File: src/rtl/muldiv_sequencer_if.sv
`default_nettype none
// ============================================================================
//  Module      : muldiv_sequencer_if
//  Description : Execute-stage handshake between the pipeline and the RV32M
//                multi-cycle sequencer.
//                master : pipeline side, drives start/func3/operands/flush
//                slave  : sequencer side, drives stall/busy/done/result
//  Signals     : start, func3[2:0], rs1_data, rs2_data, flush      (to seq)
//                stall, busy, done, result                         (from seq)
//  Revision    : 1.0  initial release
// ============================================================================
interface muldiv_sequencer_if #(
  parameter int XLEN = 32
);
  logic            start;
  logic [2:0]      func3;
  logic [XLEN-1:0] rs1_data;
  logic [XLEN-1:0] rs2_data;
  logic            flush;
  logic            stall;
  logic            busy;
  logic            done;
  logic [XLEN-1:0] result;

  modport master (
    output start, func3, rs1_data, rs2_data, flush,
    input  stall, busy, done, result
  );

  modport slave (
    input  start, func3, rs1_data, rs2_data, flush,
    output stall, busy, done, result
  );
endinterface
`default_nettype wire

File: src/rtl/muldiv_sequencer.sv
`default_nettype none
// ============================================================================
//  Module      : muldiv_sequencer
//  Description : Iterative RV32M unit (MUL/MULH/MULHSU/MULHU/DIV/DIVU/REM/REMU)
//                sharing one 2*XLEN accumulator between a shift-add multiplier
//                and a restoring divider. Stalls the pipeline until done.
//  Ports       : clk    - clock
//                reset  - synchronous, active-high reset
//                mdu    - muldiv_sequencer_if.slave (start/func3/rs1_data/
//                         rs2_data/flush in; stall/busy/done/result out)
//  Revision    : 1.0  initial release
// ============================================================================
module muldiv_sequencer #(
  parameter int XLEN = 32
) (
  input  logic                clk,
  input  logic                reset,
  muldiv_sequencer_if.slave   mdu
);

  localparam int CNT_W = $clog2(XLEN);

  localparam logic [1:0] S_IDLE = 2'd0;
  localparam logic [1:0] S_CALC = 2'd1;
  localparam logic [1:0] S_SIGN = 2'd2;
  localparam logic [1:0] S_DONE = 2'd3;

  localparam logic [XLEN-1:0] C_MIN  = {1'b1, {(XLEN-1){1'b0}}};
  localparam logic [XLEN-1:0] C_ONES = {XLEN{1'b1}};

  logic [1:0]        state_q, state_d;
  logic [CNT_W-1:0]  cnt_q, cnt_d;
  logic [2:0]        func3_q, func3_d;
  logic [XLEN-1:0]   opb_q, opb_d;      // multiplicand |A| or divisor |B|
  logic [2*XLEN-1:0] acc_q, acc_d;      // {hi, lo}: product, or {rem, quot}
  logic              neg_q, neg_d;      // negate the selected output word
  logic [XLEN-1:0]   result_q, result_d;

  // --------------------------------------------------------------------------
  // Accept-time decode
  // --------------------------------------------------------------------------
  logic            w_is_div;
  logic            w_signed_a, w_signed_b;
  logic            w_sa, w_sb;
  logic [XLEN-1:0] w_mag_a, w_mag_b;
  logic            w_div_zero, w_div_ovf;
  logic [XLEN-1:0] w_special;

  always_comb begin
    w_is_div   = mdu.func3[2];
    // MULH, MULHSU, DIV, REM read A as signed; MULH, DIV, REM read B as signed
    w_signed_a = (mdu.func3 == 3'd1) || (mdu.func3 == 3'd2) ||
                 (mdu.func3 == 3'd4) || (mdu.func3 == 3'd6);
    w_signed_b = (mdu.func3 == 3'd1) || (mdu.func3 == 3'd4) ||
                 (mdu.func3 == 3'd6);
    w_sa       = w_signed_a & mdu.rs1_data[XLEN-1];
    w_sb       = w_signed_b & mdu.rs2_data[XLEN-1];
    // Negating the most negative value wraps to itself, which read unsigned
    // is exactly its magnitude.
    w_mag_a    = w_sa ? (~mdu.rs1_data + 1'b1) : mdu.rs1_data;
    w_mag_b    = w_sb ? (~mdu.rs2_data + 1'b1) : mdu.rs2_data;
    w_div_zero = w_is_div && (mdu.rs2_data == '0);
    w_div_ovf  = ((mdu.func3 == 3'd4) || (mdu.func3 == 3'd6)) &&
                 (mdu.rs1_data == C_MIN) && (mdu.rs2_data == C_ONES);
    // func3[1] distinguishes REM* from DIV* among the divide ops
    if (w_div_zero) begin
      w_special = mdu.func3[1] ? mdu.rs1_data : C_ONES;
    end else begin
      w_special = mdu.func3[1] ? '0 : C_MIN;
    end
  end

  // --------------------------------------------------------------------------
  // Datapath step
  // --------------------------------------------------------------------------
  logic [XLEN:0]     w_mul_sum;
  logic [2*XLEN-1:0] w_mul_next;
  logic [XLEN:0]     w_rem_sh;          // shifted remainder needs one extra bit
  logic              w_ge;
  logic [XLEN-1:0]   w_rem_sub;
  logic [2*XLEN-1:0] w_div_next;

  always_comb begin
    if (acc_q[0]) begin
      w_mul_sum = {1'b0, acc_q[2*XLEN-1:XLEN]} + {1'b0, opb_q};
    end else begin
      w_mul_sum = {1'b0, acc_q[2*XLEN-1:XLEN]};
    end
    // Carry from the add drops into the top bit on the right shift
    w_mul_next = {w_mul_sum, acc_q[XLEN-1:1]};

    w_rem_sh   = acc_q[2*XLEN-1:XLEN-1];
    w_ge       = (w_rem_sh >= {1'b0, opb_q});
    // When w_ge holds the difference is below |B|, so the low word suffices
    w_rem_sub  = w_rem_sh[XLEN-1:0] - opb_q;
    w_div_next = {(w_ge ? w_rem_sub : w_rem_sh[XLEN-1:0]),
                  acc_q[XLEN-2:0], w_ge};
  end

  // --------------------------------------------------------------------------
  // Sign fix and output word selection
  // --------------------------------------------------------------------------
  logic [2*XLEN-1:0] w_prod;
  logic [XLEN-1:0]   w_quot, w_rem;
  logic [XLEN-1:0]   w_final;

  always_comb begin
    w_prod = neg_q ? (~acc_q + 1'b1) : acc_q;
    w_quot = neg_q ? (~acc_q[XLEN-1:0] + 1'b1) : acc_q[XLEN-1:0];
    w_rem  = neg_q ? (~acc_q[2*XLEN-1:XLEN] + 1'b1) : acc_q[2*XLEN-1:XLEN];
    case (func3_q)
      3'd0:          w_final = w_prod[XLEN-1:0];
      3'd1, 3'd2,
      3'd3:          w_final = w_prod[2*XLEN-1:XLEN];
      3'd4, 3'd5:    w_final = w_quot;
      default:       w_final = w_rem;
    endcase
  end

  // --------------------------------------------------------------------------
  // Control
  // --------------------------------------------------------------------------
  always_comb begin
    state_d  = state_q;
    cnt_d    = cnt_q;
    func3_d  = func3_q;
    opb_d    = opb_q;
    acc_d    = acc_q;
    neg_d    = neg_q;
    result_d = result_q;

    case (state_q)
      S_IDLE: begin
        if (mdu.start && !mdu.flush) begin
          func3_d = mdu.func3;
          cnt_d   = '0;
          // Remainder follows the dividend only; everything else uses sA^sB
          neg_d   = (mdu.func3 == 3'd6) ? w_sa : (w_sa ^ w_sb);
          if (w_is_div) begin
            opb_d = w_mag_b;
            acc_d = {{XLEN{1'b0}}, w_mag_a};
          end else begin
            opb_d = w_mag_a;
            acc_d = {{XLEN{1'b0}}, w_mag_b};
          end
          if (w_div_zero || w_div_ovf) begin
            result_d = w_special;
            state_d  = S_DONE;
          end else begin
            state_d  = S_CALC;
          end
        end
      end
      S_CALC: begin
        if (mdu.flush) begin
          state_d = S_IDLE;
        end else begin
          acc_d = func3_q[2] ? w_div_next : w_mul_next;
          cnt_d = cnt_q + CNT_W'(1);
          if (cnt_q == CNT_W'(XLEN-1)) begin
            state_d = S_SIGN;
          end
        end
      end
      S_SIGN: begin
        if (mdu.flush) begin
          state_d = S_IDLE;
        end else begin
          result_d = w_final;
          state_d  = S_DONE;
        end
      end
      default: begin
        // The instruction retires here; a still-high start is the same one
        state_d = S_IDLE;
      end
    endcase
  end

  always_ff @(posedge clk) begin
    if (reset) begin
      state_q  <= S_IDLE;
      cnt_q    <= '0;
      func3_q  <= '0;
      opb_q    <= '0;
      acc_q    <= '0;
      neg_q    <= 1'b0;
      result_q <= '0;
    end else begin
      state_q  <= state_d;
      cnt_q    <= cnt_d;
      func3_q  <= func3_d;
      opb_q    <= opb_d;
      acc_q    <= acc_d;
      neg_q    <= neg_d;
      result_q <= result_d;
    end
  end

  // A flush releases the pipeline immediately, even mid-calculation
  assign mdu.stall  = !mdu.flush &&
                      (((state_q == S_IDLE) && mdu.start) ||
                       (state_q == S_CALC) || (state_q == S_SIGN));
  assign mdu.busy   = (state_q != S_IDLE);
  assign mdu.done   = (state_q == S_DONE);
  assign mdu.result = result_q;

endmodule
`default_nettype wire

File: src/flat_wrapper.sv
// flat-port wrapper written by rule: the top's interface ports become plain ports
module muldiv_sequencer_flat 
#(
  parameter int XLEN = 32
)
  (clk, reset, mdu_start, mdu_func3, mdu_rs1_data, mdu_rs2_data, mdu_flush, mdu_stall, mdu_busy, mdu_done, mdu_result);
  muldiv_sequencer_if #(.XLEN(XLEN)) mdu_i ();
  input  logic clk;
  input  logic reset;
  input wire logic [$bits(mdu_i.start)-1:0] mdu_start;
  input wire logic [$bits(mdu_i.func3)-1:0] mdu_func3;
  input wire logic [$bits(mdu_i.rs1_data)-1:0] mdu_rs1_data;
  input wire logic [$bits(mdu_i.rs2_data)-1:0] mdu_rs2_data;
  input wire logic [$bits(mdu_i.flush)-1:0] mdu_flush;
  output wire logic [$bits(mdu_i.stall)-1:0] mdu_stall;
  output wire logic [$bits(mdu_i.busy)-1:0] mdu_busy;
  output wire logic [$bits(mdu_i.done)-1:0] mdu_done;
  output wire logic [$bits(mdu_i.result)-1:0] mdu_result;
  assign mdu_i.start = mdu_start;
  assign mdu_i.func3 = mdu_func3;
  assign mdu_i.rs1_data = mdu_rs1_data;
  assign mdu_i.rs2_data = mdu_rs2_data;
  assign mdu_i.flush = mdu_flush;
  assign mdu_stall = mdu_i.stall;
  assign mdu_busy = mdu_i.busy;
  assign mdu_done = mdu_i.done;
  assign mdu_result = mdu_i.result;
  muldiv_sequencer #(.XLEN(XLEN)) u_core (.clk(clk), .reset(reset), .mdu(mdu_i));
endmodule
File: config.mk
export PLATFORM = ihp-sg13g2
export DESIGN_NAME = muldiv_sequencer_flat
export DESIGN_NICKNAME = d
export VERILOG_FILES = /design/src/rtl/muldiv_sequencer_if.sv /design/src/rtl/muldiv_sequencer.sv /design/src/flat_wrapper.sv
export SDC_FILE = /design/constraint.sdc
export NUM_CORES = 1
export LEC_CHECK = 0
export ABC_AREA = 1
export BUFFER_PORTS_ARGS = -buffer_cell sg13g2_buf_1
export CORE_UTILIZATION = 30
export CTS_CLUSTER_DIAMETER = 40
export DETAILED_ROUTE_END_ITERATION = 6
export PLACE_DENSITY = 0.51
export SYNTH_ARGS = -nofsm -noshare
export SYNTH_HDL_FRONTEND = slang
export SYNTH_SLANG_ARGS = --single-unit
File: constraint.sdc
create_clock -name clk -period 10.7 [get_ports clk]
set_input_delay 2.14 -clock clk [delete_from_list [all_inputs] [get_ports clk]]
set_output_delay 2.14 -clock clk [all_outputs]
set_load 0.01 [all_outputs]
==> results of run 1 <==
cell usage after synthesis:
| library cell | number | share of area, % |
|---|---|---|
| nand2_1 | 437 | 12 |
| a21oi_1 | 286 | 9.8 |
| inv_1 | 249 | 5.1 |
| o21ai_1 | 217 | 7.4 |
| nand3_1 | 196 | 6.7 |
| nor2_1 | 181 | 5.0 |
| buf_1 | 167 | 4.6 |
| dfrbpq_1 | 139 | 26 |
| xnor2_1 | 77 | 4.2 |
| a22oi_1 | 59 | 2.4 |
| nand2b_1 | 54 | 1.9 |
| nor2_2 | 43 | 1.8 |
| a221oi_1 | 31 | 1.7 |
| xor2_1 | 31 | 1.7 |
| a21o_1 | 30 | 1.4 |
| nor2b_1 | 30 | 1.0 |
| nand4_1 | 28 | 1.2 |
| nor3_1 | 28 | 0.96 |
| buf_2 | 21 | 0.72 |
| nand3b_1 | 17 | 0.82 |
| and2_1 | 13 | 0.45 |
| nand2_2 | 12 | 0.49 |
| buf_8 | 10 | 0.89 |
| inv_2 | 9 | 0.25 |
| buf_4 | 7 | 0.38 |
| nand2b_2 | 5 | 0.27 |
| nor4_1 | 5 | 0.21 |
| a21oi_2 | 4 | 0.22 |
| inv_4 | 4 | 0.16 |
| nor3_2 | 4 | 0.25 |
| and3_1 | 3 | 0.14 |
| or2_1 | 2 | 0.069 |
| mux2_1 | 1 | 0.069 |
| or3_1 | 1 | 0.048 |
| tiehi | 1 | 0.027 |
critical path: cells and delay by family:
kind / cells / cell delay (ps)
AOI/OAI and AO/OA: 3 / 400
buffers and inverters: 24 / 1820
and+or+nand+nor: 30 / 2670
registers in the layout (all words and copies together) (netlist names):
signal	cells
u_core.acc_q	64
u_core.mdu.result	32
u_core.opb_q	32
u_core.cnt_q	5
u_core.func3_q	3
u_core.state_q	2
u_core.neg_q	1
layer usage:
metal / track usage, % / share of wire (%) / vias up
Metal5: 0 / 0.13 / -
Metal3: 16.00 / 45 / 728
Metal2: 24.00 / 48 / 8017
Metal1: - / - / 8428
Metal4: 0.6053 / 6.7 / 20
layout make-up:
cell class                      count  area (µm²)  share of cell area [%]
Sequential cell                   139        6809                   22.64
Clock buffer                       49        2223                   7.390
Inverter                          262        1464                   4.868
Tie cell                          139        1009                   3.354
Timing Repair Buffer              283        2054                   6.829
Clock inverter                     11       59.88                  0.1991
Multi-Input combinational cell   1795       16460                   54.72
logic make-up (layout without fill, tap and decap cells):
logic type	count (synthesis)	count (layout)
flops	139	139
xor+xnor	108	108
simple gates	1059	1059
buf+inv	467	605
mux	1	1
other cells	1	139
compound gates	627	627
where the power goes:
part           total, mW  internal, mW  switching (mW)
registers          0.756         0.736          0.0202
clock network      0.918         0.666           0.249
logic              0.315        0.0976           0.218
path summary, 6_finish.rpt:
path / end / slack, ps
worst min-delay path: u_core.cnt_q[1]$_SDFFE_PP0P_ / 290
worst max-delay path: u_core.mdu.result[21]$_SDFFE_PP0P_ / 3790
worst max register to register: u_core.acc_q[50]$_SDFFE_PP0P_ / 6340
worst min register to register: u_core.cnt_q[1]$_SDFFE_PP0P_ / 290
==> results.md, run 1 <==
- Outcome: complete, but fails checks
- Violated checks: fanout limit
- Die width: roughly 330 µm
- Reg2reg start: u_core.acc_q[32]$_SDFFE_PP0P_
- DRT Wirelength: 85,090 µm
- Main combinational cell family by area after synthesis: simple AND/OR/NAND/NOR gates
- Post-synthesis sequential area ratio: around a quarter
- LEAKAGE: 3669 nW
- Ports: 106
- Remaining global-route overflow: 0
- Crit Path Max Fanout: 8
- WL Metal4: approximately 5700 µm
- Setup Skew: between 8 and 9 ps
- Synthesized flop and latch total: ~140
- DP HPWL: 71,390 µm
- Xor/xnor share of the synthesized area: between 5 and 6%
- Clock slew at reported path FFs: 20 ps
- Pwr/cell area: approximately 66 mW/mm²
- Cts bufs inserted: 49
- ANT cells: 0
- WL/cell: about 32 µm
- First-pass GRT wire length: around 120,000 µm
- Cells after DPL: between 2,000 and 3,000
- DR DRC count: 0
- Final Slew Violations: 0
- HP Class: flop to flop
- Fin Setup TNS: 0 ps
- Endpoints failing hold: 0
- CP Capture Type: flop
- Crit share post-route: between 60% and 70%
- Power Total: slightly below 2 mW
- Initial antenna violation count: 0
- RSZ-0062 raised after global routing: false
- Hold depth: 2
- Area grow syn2layout: 13.59%
- TritonCTS clock tree: built
- Largest net degree at the start of global routing: 17
- Non-Filler Instances: between 2,000 and 3,000
- Slowest cell on crit path: or2_1
- Worst Tran Pin Value: approximately 620 ps
- Compound-gate portion of the synthesized area: a little under a quarter
- # port buffers: 105
- Pins over their fanout limit: 1
- Placed instance area: 0.02779 mm²
- Clock Latency Late Sink: 310 ps
- Multiplexer share of the synthesized area: less than 1%
- Post-synthesis area per instance: between 10 and 15 µm²
- Final setup violation count: 0
- Hold_sp: u_core.cnt_q[1]$_SDFFE_PP0P_
- # hold bufs at CTS: 0
- Rows: just under 80
- Crit path DAT: slightly above 7000 ps
- CTS Sinks: roughly 140
- Metal3 WL: 38,070 µm
- Final ANT Viol Nets: 0
- Worst R2R Path Depth: 38
- # Taps: 0
- Initial DRC count: around 1,300
- Commonest non-fill, non-tap cell in the layout: nand2_1
- Cell mode on critical path: nor2_2
- Die area: between 0.1 and 0.15 mm²
- Pre-antenna DRT Iters: 5
- Most frequent cells in the layout: nand2_1, a21oi_1, buf_1
- Achievable Freq: between 100 and 150 MHz
- Post-CTS Setup Repair Bufs: 0
- Peak VDD IR: just under 2000 µV
- Max-cap violation count: 0
- CP Launch Type: input port
- Final net count: around 2,700
- Slew HR: approximately three quarters
- H-tree lvl count: 5
- Vias per inst: 6.420
- Share of cells above drive strength 1: just under 5%
- Placeable Area: approximately 0.087 mm²
- GRT Util Overall: roughly a tenth
- Finished Cell Area: 0.03008 mm²
- GPL Wtd Cong: ~0.54
- Final Worst Setup Slack: between 3000 and 4000 ps
- Overall die height: ~330 µm
- Vias in the first global route: between 15,000 and 20,000
- Resized cells post-CTS: 0
- Worst hold slack: roughly 290 ps
- Post-route minimum period: around 7000 ps
- Worst path max stage delay: 240 ps
- Final Core Density: about a third
- Wl on Metal2: ~41,000 µm
- Initial Util: 30.28%
- Vias post-DR: 17,193
- Synth unique cells: 35
- Mapped cell area: 0.02648 mm²
- Setup WS pre-CTS: around 3600 ps
- CTS root buffer: buf_16
- CTS Buffer Depth: 3
- Ys Warns: 1
- Fill count: approximately 6,100
- Post-synthesis simple-gate area fraction: between 30% and 40%
- CP startpoint: mdu_rs2_data[1]
- Worst Setup Path Type: input port to flop
- Critical path data required time: ~11,000 ps
- Cells after Synth: between 2,000 and 2,500
No activity file was read; power rests on OpenSTA's default activity.
==> inputs of run 2 (changes only) <==
Settings changed: PLACE_DENSITY 0.51 to 0.52.
Clock period 10.7 ns to 5.75 ns, I/O delays scaled along.
==> run 2 against run 1 <==
  * The run still ends with fanout limit unresolved
  * Die area is the same
  * Setup slack lost 3200 ps
  * Clock skew is essentially flat
  * Register-to-register slack lost 5000 ps
  * Clock power grew 87%
  * Critical path depth shrank 17
==> results.md, run 2 (synthesis gave the netlist of run 1 again) <==
- Outcome: complete, but fails checks (unchanged)
- Violated checks: fanout limit (unchanged)
- Post-route minimum period: 5167 ps
- Resized cells post-CTS: 0 (unchanged)
- LEAKAGE: 3665 nW (was 3669 nW)
- Final ANT Viol Nets: 0 (unchanged)
- Fill count: 6,062 (was 6,063)
- Critical path data required time: 5920 ps (was 10,860 ps)
- CP Launch Type: input port (unchanged)
- HP Class: flop to flop (unchanged)
- CTS root buffer: buf_16 (unchanged)
- Wl on Metal2: 40,640 µm (was 41,240 µm)
- Commonest non-fill, non-tap cell in the layout: nand2_1 (unchanged)
- WL/cell: 32.23 µm (was 31.77 µm)
- DRT Wirelength: 86,610 µm (was 85,090 µm)
- Area grow syn2layout: 13.90% (was 13.59%)
- Crit path DAT: 5330 ps (was 7070 ps)
- Pint: 2.790 mW (was 1.499 mW)
- Most frequent cells in the layout: nand2_1, buf_1, a21oi_1 (was nand2_1, a21oi_1, buf_1)
- H-tree lvl count: 5 (unchanged)
- Worst Setup Path Type: input port to flop (unchanged)
- Register-to-register setup slack: 1370 ps (was 6340 ps)
- Net Sw Power: 0.9278 mW (was 0.4870 mW)
- Endpoints failing hold: 0 (unchanged)
- Rows: 78 (unchanged)
- Gate power share: 16.0% (was 15.9%)
- Max-cap violation count: 0 (unchanged)
- Final net count: 2,749 (was 2,740)
- Ports: 106 (unchanged)
- Die width: 332.1 µm (unchanged)
- # hold bufs at CTS: 0 (unchanged)
- Vias in the first global route: 16,626 (was 16,647)
- Vias post-DR: 17,430 (was 17,193)
- CP Capture Type: flop (unchanged)
- Worst path max stage delay: 330 ps (was 240 ps)
- GRT Util Overall: 10.11% (was 9.947%)
- Fin Setup TNS: 0 ps (unchanged)
- Remaining global-route overflow: 0 (unchanged)
- Cts bufs inserted: 49 (unchanged)
- Clock network power share: 46.2% (about the same)
- Initial Util: 30.28% (unchanged)
- Slew HR: 73.11% (was 75.13%)
- # Taps: 0 (unchanged)
- Cell mode on critical path: inv_1 (was nor2_2)
- Sw frac: 24.93% (was 24.48%)
- Pwr/cell area: 123.4 mW/mm² (was 66.15 mW/mm²)
- WL Metal4: 7443 µm (was 5673 µm)
- Peak VDD IR: 4242 µV (was 1970 µV)
- Placeable Area: 0.08746 mm² (unchanged)
- GPL Wtd Cong: 0.5283 (was 0.5442)
- Pre-antenna DRT Iters: 5 (unchanged)
- First-pass GRT wire length: 125,700 µm (was 124,500 µm)
- Crit share post-route: approximately nine tenths
- Power Total: 3.721 mW (was 1.990 mW)
- Crit Path Max Fanout: 8 (unchanged)
- Share of cells above drive strength 1: 4.913% (was 4.854%)
- # port buffers: 105 (unchanged)
- CTS Sinks: 139 (unchanged)
- Final setup violation count: 0 (unchanged)
- Worst Tran Pin Value: 674.1 ps (was 623.6 ps)
- DR DRC count: 0 (unchanged)
- CTS Buffer Depth: 3 (unchanged)
- Pins over their fanout limit: 1 (unchanged)
- Final Slew Violations: 0 (unchanged)
- Most flop-heavy register: u_core.acc_q (unchanged)
- Worst hold slack: 281.4 ps (was 286.1 ps)
- ANT cells: 0 (unchanged)
- DP HPWL: 72,660 µm (was 71,390 µm)
- Seq pwr share: 37.8% (was 38.0%)
- Clock slew at reported path FFs: 20 ps (about the same)
- Initial antenna violation count: 0 (unchanged)
- Max reg flops: 64 (unchanged)
- Metal3 WL: 38,440 µm (was 38,070 µm)
- Achievable Freq: just under 200 MHz
- Initial DRC count: 1,472 (was 1,331)
- Setup Skew: 9.274 ps (was 8.943 ps)
- Post-CTS Setup Repair Bufs: 0 (unchanged)
- TritonCTS clock tree: built (unchanged)
- Largest net degree at the start of global routing: 17 (unchanged)
- Vias per inst: 6.487 (was 6.420)
- Overall die height: 332.1 µm (unchanged)
- Clock Latency Late Sink: 300 ps (was 310 ps)
- RSZ-0062 raised after global routing: false (unchanged)
- Slowest cell on crit path: o21ai_1 (was or2_1)
- Die area: 0.1103 mm² (unchanged)
[run 2: cell count changes in the layout (fill, tap and decap cells not counted), sizes merged]
cell / previous run / this run
buf: 332 / 341
[run 2: worst paths after layout]
kind                                                   start                                 end  cells after the start
worst max-delay path                         mdu_rs1_data[0]  u_core.mdu.result[31]$_SDFFE_PP0P_                     40
worst min register to register  u_core.cnt_q[4]$_SDFFE_PP0P_        u_core.cnt_q[4]$_SDFFE_PP0P_                      2
worst max register to register  u_core.acc_q[1]$_SDFFE_PP0P_  u_core.mdu.result[23]$_SDFFE_PP0P_                     40
worst min-delay path            u_core.cnt_q[4]$_SDFFE_PP0P_        u_core.cnt_q[4]$_SDFFE_PP0P_                      2
[run 2: per-stage QoR]
step | utilization (%) | std cells | cell area [µm²] | setup WS, ps
floorplan | - | 2540 | 27480 | 1545
global placement | 31.87 | 2626 | 27870 | 571.3
detailed placement | 31.87 | 2627 | 27880 | 385.3
CTS | 34.48 | 2687 | 30160 | 709.9
global route | 34.48 | 2687 | 30160 | 286.2
finish | 34.48 | 2687 | 30160 | 582.9
[run 2: area by class of cell]
type                            count  area (µm²)  area share [%]
Clock buffer                       49        2223           7.369
Timing Repair Buffer              292        2137           7.087
Tie cell                          139        1009           3.345
Inverter                          262        1464           4.855
Sequential cell                   139        6809           22.58
Clock inverter                     11       59.88          0.1985
Multi-Input combinational cell   1795       16460           54.57
[run 2: critical path, delay by kind of cell]
kind            cells  cell delay (ps)
buf+inv            14             1160
compound gates      1              330
simple gates       25             2670
[run 2: metal layers]
layer	vias up	share of wire, %	GRT usage, %
Metal2	8172	47	23.97
Metal5	-	0.10	0.006165
Metal4	17	8.6	1.218
Metal3	822	44	16.10
Metal1	8419	-	-
[run 2: power groups by stage]
stage          clock (mW)  sequential [mW]  combinational, mW
2_1_floorplan           0             1.39              0.413
3_3_place_gp            0             1.41              0.577
3_5_place_dp            0             1.41              0.580
4_1_cts              1.73             1.41              0.583
5_1_grt              1.78             1.41              0.656
6_report             1.72             1.41              0.595
==> inputs of run 3 (changes only) <==
Settings changed: ABC_AREA 1 to unset, CELL_PAD_IN_SITES_DETAIL_PLACEMENT set to 0, CELL_PAD_IN_SITES_GLOBAL_PLACEMENT set to 2, PLACE_DENSITY 0.52 to 0.75.
==> run 3 against run 2 <==
  * The run still ends with fanout limit unresolved
  * Clock skew increased by 1.3 ps
  * First-iteration DRC count is 19% lower
  * Clock power hardly changed
  * Critical path depth is 27 lower
  * Synthesized cell count rose by 0.92%
  * Utilization decreased by 1.5 points
  * Power fell by 1.2%
  * Register-to-register slack improved by 940 ps
  * Sequential share of layout area decreased by 1.1 points
  * Area after synthesis is 10% higher
  * Count of clock-buffer cells in the layout unchanged
  * Critical endpoint is now u_core.mdu.result[13]$_SDFFE_PP0P_
==> results.md, run 3 <==
- Setup Skew: 10.59 ps (was 9.274 ps)
- CTS root buffer: buf_16 (unchanged)
- RSZ-0062 raised after global routing: false (unchanged)
- Synth Flop Type: dfrbpq_1 (unchanged)
- # hold bufs at CTS: 0 (unchanged)
- DR DRC count: 0 (unchanged)
- Cts bufs inserted: 49 (unchanged)
- Crit Path Max Fanout: 8 (unchanged)
- Sw frac: 23.79% (was 24.93%)
- Mapped cell area: 0.02912 mm² (was 0.02648 mm²)
- Crit path DAT: 3820 ps (was 5330 ps)
- Area of the multi-input gates: 0.01886 mm² (was 0.01646 mm²)
- # port buffers: 105 (unchanged)
- Die width: 346.5 µm (was 332.1 µm)
- Resized cells post-CTS: 0 (unchanged)
- Endpoints failing hold: 0 (unchanged)
- Outcome: complete, but fails checks (unchanged)
- ANT cells: 0 (unchanged)
- Share of cells above drive strength 1: 3.299% (was 4.913%)
- Cells after Synth: 2,424 (was 2,402)
- Largest net degree at the start of global routing: 17 (unchanged)
- Non-Filler Instances: 2,607 (was 2,687)
- Max-cap violation count: 0 (unchanged)
- Final ANT Viol Nets: 0 (unchanged)
- Crit share post-route: 63.71% (was 89.86%)
- Ys Warns: 1 (unchanged)
- WL/cell: 33.87 µm (was 32.23 µm)
- Placeable Area: 0.09641 mm² (was 0.08746 mm²)
- Area grow syn2layout: 9.085% (was 13.90%)
- Post-synthesis sequential area ratio: 23.39% (was 25.72%)
- Worst Tran Pin Value: 761.9 ps (was 674.1 ps)
- CTS Sinks: 139 (unchanged)
- Synth area leaders: dfrbpq_1, xnor2_1, o21ai_1 (was dfrbpq_1, nand2_1, a21oi_1)
- LEAKAGE: 4137 nW (was 3665 nW)
- Fin Setup TNS: 0 ps (unchanged)
- Initial antenna violation count: 0 (unchanged)
- Rows: 82 (was 78)
- Final setup violation count: 0 (unchanged)
- Peak VDD IR: 3141 µV (was 4242 µV)
- Die area: 0.1201 mm² (was 0.1103 mm²)
- Most frequent cells in the layout: buf_1, o21ai_1, nand2_1 (was nand2_1, buf_1, a21oi_1)
- Max reg flops: 64 (unchanged)
- Clock slew at reported path FFs: 20 ps (about the same)
- TritonCTS clock tree: built (unchanged)
- Cells after DPL: 2,547 (was 2,627)
- HP Class: flop to flop (unchanged)
- Synthesized flop and latch total: 139 (unchanged)
- Post-synthesis area per instance: 12.01 µm² (was 11.02 µm²)
- Pwr/cell area: 115.7 mW/mm² (was 123.4 mW/mm²)
- Post-CTS Setup Repair Bufs: 0 (unchanged)
- # Taps: 0 (unchanged)
- Fill count: 6,636 (was 6,062)
- Synth unique cells: 40 (was 35)
- Most common cell in the netlist: buf_1 (was nand2_1)
- Post-route minimum period: 3664 ps (was 5167 ps)
- Violated checks: fanout limit (unchanged)
- Critical path data required time: 5910 ps (was 5920 ps)
- Vias post-DR: 17,235 (was 17,430)
- GRT Util Overall: 9.448% (was 10.11%)
- Achievable Freq: 273.0 MHz (was 193.5 MHz)
- Final Slew Violations: 0 (unchanged)
- Clock Latency Late Sink: 300 ps (about the same)
- CP Launch Type: input port (unchanged)
- Yosys top cell area share: 23.39% (was 25.72%)
- Ports: 106 (unchanged)
- Most common library cells after synthesis: buf_1, o21ai_1, nand2_1 (was nand2_1, a21oi_1, inv_1)
- Pre-antenna DRT Iters: 6 (was 5)
- Pint: 2.798 mW (was 2.790 mW)
- Initial Util: 30.20% (was 30.28%)
- Most flop-heavy register: u_core.acc_q (unchanged)
- Final net count: 2,669 (was 2,749)
- Largest area contributor in the netlist: dfrbpq_1 (unchanged)
- H-tree lvl count: 5 (unchanged)
- DRT Wirelength: 88,290 µm (was 86,610 µm)
- Clock network power share: 46.5% (was 46.2%)
- Commonest non-fill, non-tap cell in the layout: buf_1 (was nand2_1)
- Worst Setup Path Type: input port to flop (unchanged)
- Slew HR: 69.61% (was 73.11%)
- Pins over their fanout limit: 1 (unchanged)
- Seq pwr share: 37.8% (about the same)
- Vias in the first global route: 17,123 (was 16,626)
- CP Capture Type: flop (unchanged)
- Sequential cell area: 0.006809 mm² (unchanged)
- Overall die height: 346.5 µm (was 332.1 µm)
- GPL Wtd Cong: 0.5518 (was 0.5283)
- Gate power share: 15.6% (was 16.0%)
- Net Sw Power: 0.8747 mW (was 0.9278 mW)
- First-pass GRT wire length: 129,700 µm (was 125,700 µm)
- Remaining global-route overflow: 0 (unchanged)
- DP HPWL: 73,560 µm (was 72,660 µm)
- Vias per inst: 6.611 (was 6.487)
- Initial DRC count: 1,198 (was 1,472)
- CTS Buffer Depth: 3 (unchanged)
[run 3: critical path, stage by stage]
cell	delay, ps
buf_1	120
nor4_2	200
and4_1	240
and4_1	260
and3_2	190
nand3b_1	210
nor4_2	230
a21oi_1	110
nor3_1	440
buf_1	310
buf_1	180
o21ai_1	80
o21ai_1	110
[run 3: per-stage QoR]
step                power [mW]  setup slack, ps  instance area, µm²  util [%]  hold WS, ps
floorplan                1.825             2546               30120         -        286.4
global placement         1.965             1904               29480     30.58        279.0
detailed placement       1.969             1823               29480     30.58        285.4
CTS                      3.678             2158               31760     32.95        290.6
global route             3.800             1916               31760     32.95        301.3
finish                   3.676             2086               31760     32.95        282.6
[run 3: power by group through the flow]
stage	Clock [mW]	Sequential (mW)	Combinational, mW
2_1_floorplan	0	1.37	0.458
3_3_place_gp	0	1.40	0.565
3_5_place_dp	0	1.40	0.568
4_1_cts	1.72	1.39	0.571
5_1_grt	1.77	1.40	0.638
6_report	1.71	1.39	0.575
[run 3: layout make-up]
class / count / share of cell area [%]
clock buffers: 49 / 6.998
clock inverters: 11 / 0.1885
inverters: 88 / 1.519
multi-input cells: 1862 / 59.39
flip-flops and latches: 139 / 21.44
tie cells: 139 / 3.176
repair buffers: 319 / 7.289
[run 3: cell families (layout without fill, tap and decap cells)]
family,Yosys count,after routing,synth area share (%)
and+or+nand+nor,977,977,29.45
AOI/OAI and AO/OA,613,613,21.25
buffers and inverters,422,467,11.80
xor gates and xnor gates,230,230,11.47
DFF,139,139,23.39
muxes,42,42,2.617
other,1,139,0.02493
[run 3: path summary, 6_finish.rpt]
| path | from | end | cells after the start | slack, ps |
|---|---|---|---|---|
| setup / recovery | mdu_rs2_data[1] | u_core.mdu.result[13]$_SDFFE_PP0P_ | 13 | 2090 |
| hold / removal | u_core.mdu.result[25]$_SDFFE_PP0P_ | u_core.mdu.result[25]$_SDFFE_PP0P_ | 2 | 280 |
| setup reg to reg | u_core.acc_q[31]$_SDFFE_PP0P_ | u_core.acc_q[38]$_SDFFE_PP0P_ | 15 | 2310 |
| hold reg to reg | u_core.mdu.result[25]$_SDFFE_PP0P_ | u_core.mdu.result[25]$_SDFFE_PP0P_ | 2 | 280 |
[run 3: metal layers]
metal,vias up,wire length [µm],global-route usage (%)
Metal4,2,3931,0.2206
Metal1,8527,-,-
Metal3,543,40250,15.41
Metal2,8163,44100,22.87
Metal5,-,5,0
